`config.mk`:
```
export PLATFORM = asap7
export DESIGN_NAME = modn_down_timer
export DESIGN_NICKNAME = d
export VERILOG_FILES = /design/src/rtl/modn_down_timer.sv
export SDC_FILE = /design/constraint.sdc
export NUM_CORES = 1
export LEC_CHECK = 0
export BUFFER_PORTS_ARGS = -buffer_cell BUFx2_ASAP7_75t_R
export CORE_MARGIN = 1
export CORE_UTILIZATION = 30
export CORNER = BC
export DETAILED_ROUTE_END_ITERATION = 10
export PLACE_DENSITY = 0.56
export SLEW_MARGIN = 0
export SYNTH_ARGS = -nofsm -noshare
export SYNTH_HDL_FRONTEND = slang
export SYNTH_SLANG_ARGS = --single-unit
```
`constraint.sdc`:
```
# times in ps, capacitances in fF
create_clock -name clk -period 200 [get_ports clk]
set_input_delay 0 -clock clk [delete_from_list [all_inputs] [get_ports clk]]
set_output_delay 0 -clock clk [all_outputs]
set_load 3 [all_outputs]
```
`src/rtl/modn_down_timer.sv`:
```
// Mod-N down-counting timer with IDLE/RUN control, one-shot or free-run mode,
// and a synchronous load that clamps out-of-range values to N-1.
//
// state | meaning
// IDLE  | q holds (except on load), tc stays low
// RUN   | q counts down, wraps 0 -> N-1 with a one-cycle tc pulse
module modn_down_timer #(
  parameter int N     = 12,
  parameter int WIDTH = 4
) (
  input  logic             clk,
  input  logic             reset,
  input  logic             start,
  input  logic             stop,
  input  logic             oneshot,
  input  logic             load,
  input  logic [WIDTH-1:0] load_val,
  output logic [WIDTH-1:0] q,
  output logic             tc,
  output logic             busy,
  output logic             load_err
);

  typedef enum logic {IDLE = 1'b0, RUN = 1'b1} state_t;

  localparam logic [WIDTH-1:0] QMAX = WIDTH'(N - 1);

  state_t state;
  logic   mode_oneshot;

  always_ff @(posedge clk or posedge reset) begin
    if (reset) begin
      state        <= IDLE;
      mode_oneshot <= 1'b0;
      q            <= QMAX;
      tc           <= 1'b0;
      load_err     <= 1'b0;
    end else begin
      tc       <= 1'b0;
      load_err <= 1'b0;

      case (state)
        IDLE: begin
          if (start && !stop) begin
            state        <= RUN;
            mode_oneshot <= oneshot;
          end
        end
        RUN: begin
          // A load suppresses the wrap, so it also suppresses the one-shot exit.
          if (stop)
            state <= IDLE;
          else if (!load && (q == '0) && mode_oneshot)
            state <= IDLE;
        end
        default: state <= IDLE;
      endcase

      if (load) begin
        if (load_val > QMAX) begin
          q        <= QMAX;
          load_err <= 1'b1;
        end else begin
          q <= load_val;
        end
      end else if ((state == RUN) && !stop) begin
        if (q == '0) begin
          q  <= QMAX;
          tc <= 1'b1;
        end else begin
          q <= q - WIDTH'(1);
        end
      end
    end
  end

  assign busy = (state == RUN);

endmodule
```
==> results of run 1 <==
registers in the layout (all words and copies together), names as in the netlist:
| name | cells |
|---|---|
| tc | 1 |
| mode_oneshot | 1 |
| q | 4 |
| load_err | 1 |
| busy | 1 |
worst max-delay path: stages, from the launching register on:
cell	delay [ps]
DFFASRHQNx1_ASAP7_75t_R	58
NAND3x1_ASAP7_75t_R	25
OR4x1_ASAP7_75t_R	20
AND3x1_ASAP7_75t_R	19
AO21x1_ASAP7_75t_R	11
BUFx2_ASAP7_75t_R	13
area by class of cell:
class | count | area [um^2]
multi-input combinational | 27 | 2.76
timing repair buffer | 27 | 1.97
sequential | 8 | 3.03
fill | 124 | 9.80
tie | 8 | 0.350
tap | 32 | 0.933
clock buffer | 3 | 0.219
inverter | 12 | 0.539
layer usage:
metal / share of wire, % / vias up
M1: - / 227
M2: 36 / 295
M3: 43 / 37
M4: 10 / 12
M5: 9.4 / 0
M6: 0 / 0
M7: 0 / -
stage by stage:
| step | setup WS, ps | hold WS, ps | total power, mW |
|---|---|---|---|
| floorplan | 62.8 | -2.85 | 0.0866 |
| global placement | 54.0 | 11.9 | 0.100 |
| detailed placement | 55.3 | 12.1 | 0.100 |
| CTS | 41.9 | 1.78 | 0.146 |
| global route | 37.4 | 3.16 | 0.151 |
| finish | 41.6 | 2.42 | 0.145 |
logic make-up (layout without fill, tap and decap cells):
| logic type | Yosys count | after routing | share of synthesized area (%) |
|---|---|---|---|
| simple gates | 16 | 16 | 25.4 |
| buf+inv | 12 | 42 | 8.47 |
| compound gates | 10 | 10 | 15.3 |
| flops | 8 | 8 | 47.6 |
| other cells | 1 | 8 | 0.686 |
| xor+xnor | 1 | 1 | 2.52 |
synthesized netlist by cell type (all sizes together):
library cell	count	area share, %
AO21	6	8.2
NOR2	1	2.3
OR3	2	2.7
NAND3	1	2.5
AND4	1	1.6
OR5	2	3.7
OR4	1	1.6
INV	12	8.5
TIEHI	1	0.69
AND3	5	6.9
OA21	1	1.6
AND2	2	2.7
XNOR2	1	2.5
DFFASRHQN	8	48
OAI21	1	1.8
OA211	2	3.7
NAND2	1	1.4
power by group through the flow:
stage                     logic [mW]  registers, mW  clock network, mW
after floorplan               0.0267         0.0599                  0
after global routing          0.0461         0.0603             0.0444
after global placement        0.0394         0.0608                  0
after detailed placement      0.0393         0.0608                  0
final                         0.0440         0.0599             0.0408
after CTS                     0.0442         0.0599             0.0418
final timing paths:
| check | to | slack [ps] | cells after the start |
|---|---|---|---|
| max | q[3] | 42 | 5 |
| min | load_err | 2 | 3 |
| max reg2reg | q[3] | 42 | 5 |
| min reg2reg | tc | 44 | 1 |
| max in group asynchronous | q[3] | 164 | 4 |
| min in group asynchronous | q[2] | 6 | 4 |
==> impl_results.md, run 1 <==
* Std-Cell Rows at 16
* P per Cell Area at 14800 nW/um^2
* Clock net sink count at 8
* Top library cells by usage in the layout, fill and taps aside: BUFx2_ASAP7_75t_R, INVx1_ASAP7_75t_R, DFFASRHQNx1_ASAP7_75t_R, TIEHIx1_ASAP7_75t_R, AO21x1_ASAP7_75t_R
* Clock latency on the worst-skew pair at between 20 and 30 ps
* Final-layout setup total negative slack at 0 ps
* Combinational fraction of design power at slightly above 30%
* Total of warnings raised by yosys at 1
* H-tree levels at 1
* Switching part of the total at between 30% and 40%
* Pin count of the biggest net entering global routing at 9
* RePlAce Congestion at around 0.47
* Total overflow reported by the global router at 0
* CP required at between 200 and 250 ps
* Floorplan die height at between 6 and 7 um
* Global-route wire length before repair at 213 um
* Maximum count of clock buffers along a single path at 2
* Total clock buffers created by CTS at 3
* Clock root buffer: BUFx2_ASAP7_75t_R
* Worst setup path startpoint: q[0]
* I/O pin cnt at 17
* Cell area after synthesis at roughly 6.4 um^2
* NetSw at between 0.04 and 0.05 mW
* Slew of the pin with the lowest slew margin at 55.2 ps
* Hold Buf Count CTS at 11
* Unrepaired setup endpoints after global routing: false
* Routed vias/inst at about 4.9
* Die X-Extent at 6.61 um
* Unique masters post-synth at 18
* Post-route ant nets at 0
* Final routed DRC violation total at 0
* Fraction of final layout cells with drive strength greater than 1 at 44.7%
* M4 WL post-DR at ~13 um
* Origin of the worst min-delay path: load
* Final design area excluding fillers at approximately 9.8 um^2
* Port Buffers at 16
* Clock share of power at 28.2%
* Most common cell after layout, fill and taps aside: BUFx2_ASAP7_75t_R
* Total wirelength of the detailed-routed design at approximately 130 um
* Max Clk Rate at around 6300 MHz
* Placeable Area at 19.6 um^2
* Gate Count Post-Synth at 48
* M2 usage in global routing at ~8.2%
* Seq/Total Area, Yosys at 47.6%
* Avg WL per Cell at around 1.1 um
* Average instance area after synthesis at around 0.13 um^2
* M3 track demand over resource in global routing at under 10%
* Total Die Area at roughly 44 um^2
* Data arrival time of the critical path at approximately 170 ps
* Setup fix buffers added after clock tree synthesis at 0
* Final Max Tran Viols at 0
* Power Internal at 0.0958 mW
* Period Utilization, post-route at 79.2%
* Final net count at between 90 and 100
* VDD IR max at between 3 and 4 mV
* Overall routing resource usage at under 10%
* Synthesized flop and latch total at 8
* Via count of the first global-routing pass at 534
* Half-perimeter wire length after detailed placement at slightly below 100 um
* Maximum fanout count along the critical path at 6
* Count of maximum capacitance violations at 0
* Part of the total power dissipated in sequential elements at about 41%
* Initial Util at between 30 and 40%
* Slew headroom at between 80 and 90%
* Instance area after placement at slightly below 9 um^2
* Hold violation total from the final report at 0
* Final setup viols at 0
* Wire length on M3 at 55 um
* Diode count at 0
* M2 Wirelength at around 46 um
* Peak-usage layer in the global routing report: M2
* Critical path launch point type: flip-flop
* TritonRoute pass-1 iters at 2
* Count of placed standard cells in the final layout, fillers left out at between 100 and 150
* M4 track demand over resource in global routing at ~1.3%
* Period minus WS final at roughly 160 ps
* Via count at 571
* Detailed router's first-iteration violation count at 6
* Placed cell count at 103
* Worst hold path class: in -> reg
* Leakage component of the power at between 4 and 5 nW
* Post-CTS Resized at 0
* Synth-to-Final Area Change at 53.8%
* Result of the run: finished, final reports clean
* Worst setup EP type: flip-flop
* Clock tree from TritonCTS: done
* Post-route core utilization at 50.0%
* Critical register-to-register path startpoint: q[0]
* Crit Path Class: reg -> reg
* Worst clock skew at 1.22 ps
* Clock slew seen by the registers of the worst setup and hold paths at 11 ps
(Power assumes the default switching activity.)
==> run 2, diff against run 1 <==
Clock period 200 ps to 160 ps, I/O delays scaled along.
==> run 2 against run 1 <==
Net effect: sequential share of layout area unchanged; critical path depth decreased by 1; wire length is 8.7% higher; power up 25%; first-iteration DRC count fell by 17%; largest cell class unchanged; register-to-register slack got worse by 30 ps; final cell count unchanged; worst setup slack got worse by 30 ps; critical endpoint unchanged; global-route usage rose by 0.29 points; hold slack worse by 1.2 ps; core utilization unchanged.
==> impl_results.md, run 2 (same netlist as run 1, synthesis figures left out) <==
* Post-route ant nets at 0
* Crit Path Class: reg -> reg
* Count of maximum capacitance violations at 0
* Routed vias/inst at around 5.0
* Diode count at 0
* Maximum count of clock buffers along a single path at 2
* Unrepaired setup endpoints after global routing: false
* Detailed router's first-iteration violation count at 5
* Port Buffers at 16
* Final net count at 97
* Part of the total power dissipated in sequential elements at 41.3%
* Register with the most flip-flops: q
* I/O pin cnt at 17
* Slew of the pin with the lowest slew margin at 55.7 ps
* Final routed DRC violation total at 0
* CP required at 174 ps
* Global-route wire length before repair at 233 um
* Initial Util at roughly 33%
* Uppermost routed layer: M5
* Maximum fanout count along the critical path at 6
* Fraction of final layout cells with drive strength greater than 1 at about 45%
* Total wirelength of the detailed-routed design at roughly 140 um
* Post-CTS Resized at 0
* P per Cell Area at between 15000 and 20000 nW/um^2
* Clock latency on the worst-skew pair at 28 ps
* Period minus WS final at approximately 150 ps
* Total overflow reported by the global router at 0
* Clock tree from TritonCTS: done
* CP peak stage delay at ~57 ps
* Data arrival time of the critical path at roughly 160 ps
* TritonRoute pass-1 iters at 2
* Clock slew seen by the registers of the worst setup and hold paths at ~12 ps
* Max stage delay cell, worst path: DFFASRHQNx1_ASAP7_75t_R
* Avg WL per Cell at between 1 and 1.5 um
* Leakage component of the power at between 4 and 5 nW
* Worst hold path class: in -> reg
* Placed cell count at 103
* H-tree levels at 1
* Result of the run: finished, final reports clean
* Die X-Extent at approximately 6.6 um
* Placeable Area at roughly 20 um^2
* Buf+Inv Stages, Crit Path at 0
* Wire length on M3 at roughly 62 um
* RePlAce Congestion at 0.467
* Floorplan die height at 6.61 um
* Flip-flop count of the largest register after layout at 4
* Final-layout setup total negative slack at 0 ps
* Final Max Tran Viols at 0
* Overall routing resource usage at ~4.4%
* Std-Cell Rows at 16
* Period Utilization, post-route at 92.5%
* Final setup viols at 0
* Max Clk Rate at around 6800 MHz
* Clock root buffer: BUFx2_ASAP7_75t_R
* Total Die Area at between 40 and 50 um^2
* Setup fix buffers added after clock tree synthesis at 0
* Top library cells by usage in the layout, fill and taps aside: BUFx2_ASAP7_75t_R, INVx1_ASAP7_75t_R, DFFASRHQNx1_ASAP7_75t_R, TIEHIx1_ASAP7_75t_R, AO21x1_ASAP7_75t_R
* Clock share of power at around 28%
* Via count at between 500 and 600
* Synth-to-Final Area Change at 53.8%
* Origin of the worst min-delay path: load_val[3]
* Count of placed standard cells in the final layout, fillers left out at 117
* Critical path launch point type: flip-flop
* Total clock buffers created by CTS at 3
* VDD IR max at between 3 and 4 mV
* M2 Wirelength at 51 um
* Worst setup EP type: flip-flop
* Pin count of the biggest net entering global routing at 9
* NetSw at between 0.06 and 0.07 mW
* Combinational fraction of design power at a little under a third
* Via count of the first global-routing pass at between 500 and 600
* M4 WL post-DR at around 13 um
* Worst clock skew at about 1.3 ps
* Power Internal at 0.119 mW
* Clock net sink count at 8
* Hold violation total from the final report at 0
* Worst setup path startpoint: q[0]
* Cell type group with the largest total delay on the critical path: simple AND/OR/NAND/NOR gates
* Critical register-to-register path startpoint: q[0]
* Slew headroom at between 80% and 90%
* Reg2Reg Setup Slack at ~12 ps
* Cells traversed along the worst timing path: NAND3x1 -> OR4x1 -> AND3x1 -> AO21x1
* Half-perimeter wire length after detailed placement at 101 um
* Most common cell after layout, fill and taps aside: BUFx2_ASAP7_75t_R
* Switching part of the total at 34.0%
-- run 2: cell counts in the layout (fill, tap and decap cells not counted) --
Identical to the previous run, type by type.
-- run 2: layout make-up --
class	instances	area (um^2)
tie cells	8	0.350
flip-flops and latches	8	3.03
inverters	12	0.539
repair buffers	27	1.97
multi-input cells	27	2.76
clock buffers	3	0.219
well taps	32	0.933
fillers	117	9.80
-- run 2: what timing repair did --
action	in CTS	in global routing
hold endpoints to repair	14	0
endpoints found under the setup margin	0	0
hold buffers	11	0
-- run 2: final timing paths --
kind	end	cells after the start
max	q[3]	4
min	q[3]	3
max reg2reg	q[3]	4
min reg2reg	tc	1
max in group asynchronous	q[3]	4
min in group asynchronous	q[2]	4
-- run 2: power by group through the flow --
stage | combinational, mW | sequential, mW | clock, mW
2_1_floorplan | 0.0334 | 0.0749 | 0
3_3_place_gp | 0.0492 | 0.0760 | 0
3_5_place_dp | 0.0492 | 0.0761 | 0
4_1_cts | 0.0549 | 0.0749 | 0.0526
5_1_grt | 0.0576 | 0.0755 | 0.0557
6_report | 0.0551 | 0.0748 | 0.0511
-- run 2: layer usage --
layer  vias up  GRT usage, %
M2         297          9.28
M4          12          1.27
M3          50          7.63
M7           -             0
M6           0             0
M1         227             -
M5           0          3.92
-- run 2: per-stage QoR --
| step | hold WS [ps] | utilization [%] | cell area (um^2) | power (mW) | worst slack (ps) |
|---|---|---|---|---|---|
| after CTS | 0.927 | 50.0 | 9.80 | 0.182 | 11.6 |
| after global routing | 1.32 | 50.0 | 9.80 | 0.189 | 6.94 |
| final | 1.24 | 50.0 | 9.80 | 0.181 | 12.0 |
| after detailed placement | 12.2 | 44.8 | 8.78 | 0.125 | 14.6 |
| after global placement | 12.0 | 44.8 | 8.78 | 0.125 | 14.0 |
| after floorplan | -2.85 | - | 6.68 | 0.108 | 22.8 |
-- run 2: worst reg2reg max path, stage delays in order, from the launching register on --
cell and delay, ps:
DFFASRHQNx1_ASAP7_75t_R 57, NAND3x1_ASAP7_75t_R 26, OR4x1_ASAP7_75t_R 21, AND3x1_ASAP7_75t_R 19
AO21x1_ASAP7_75t_R 12
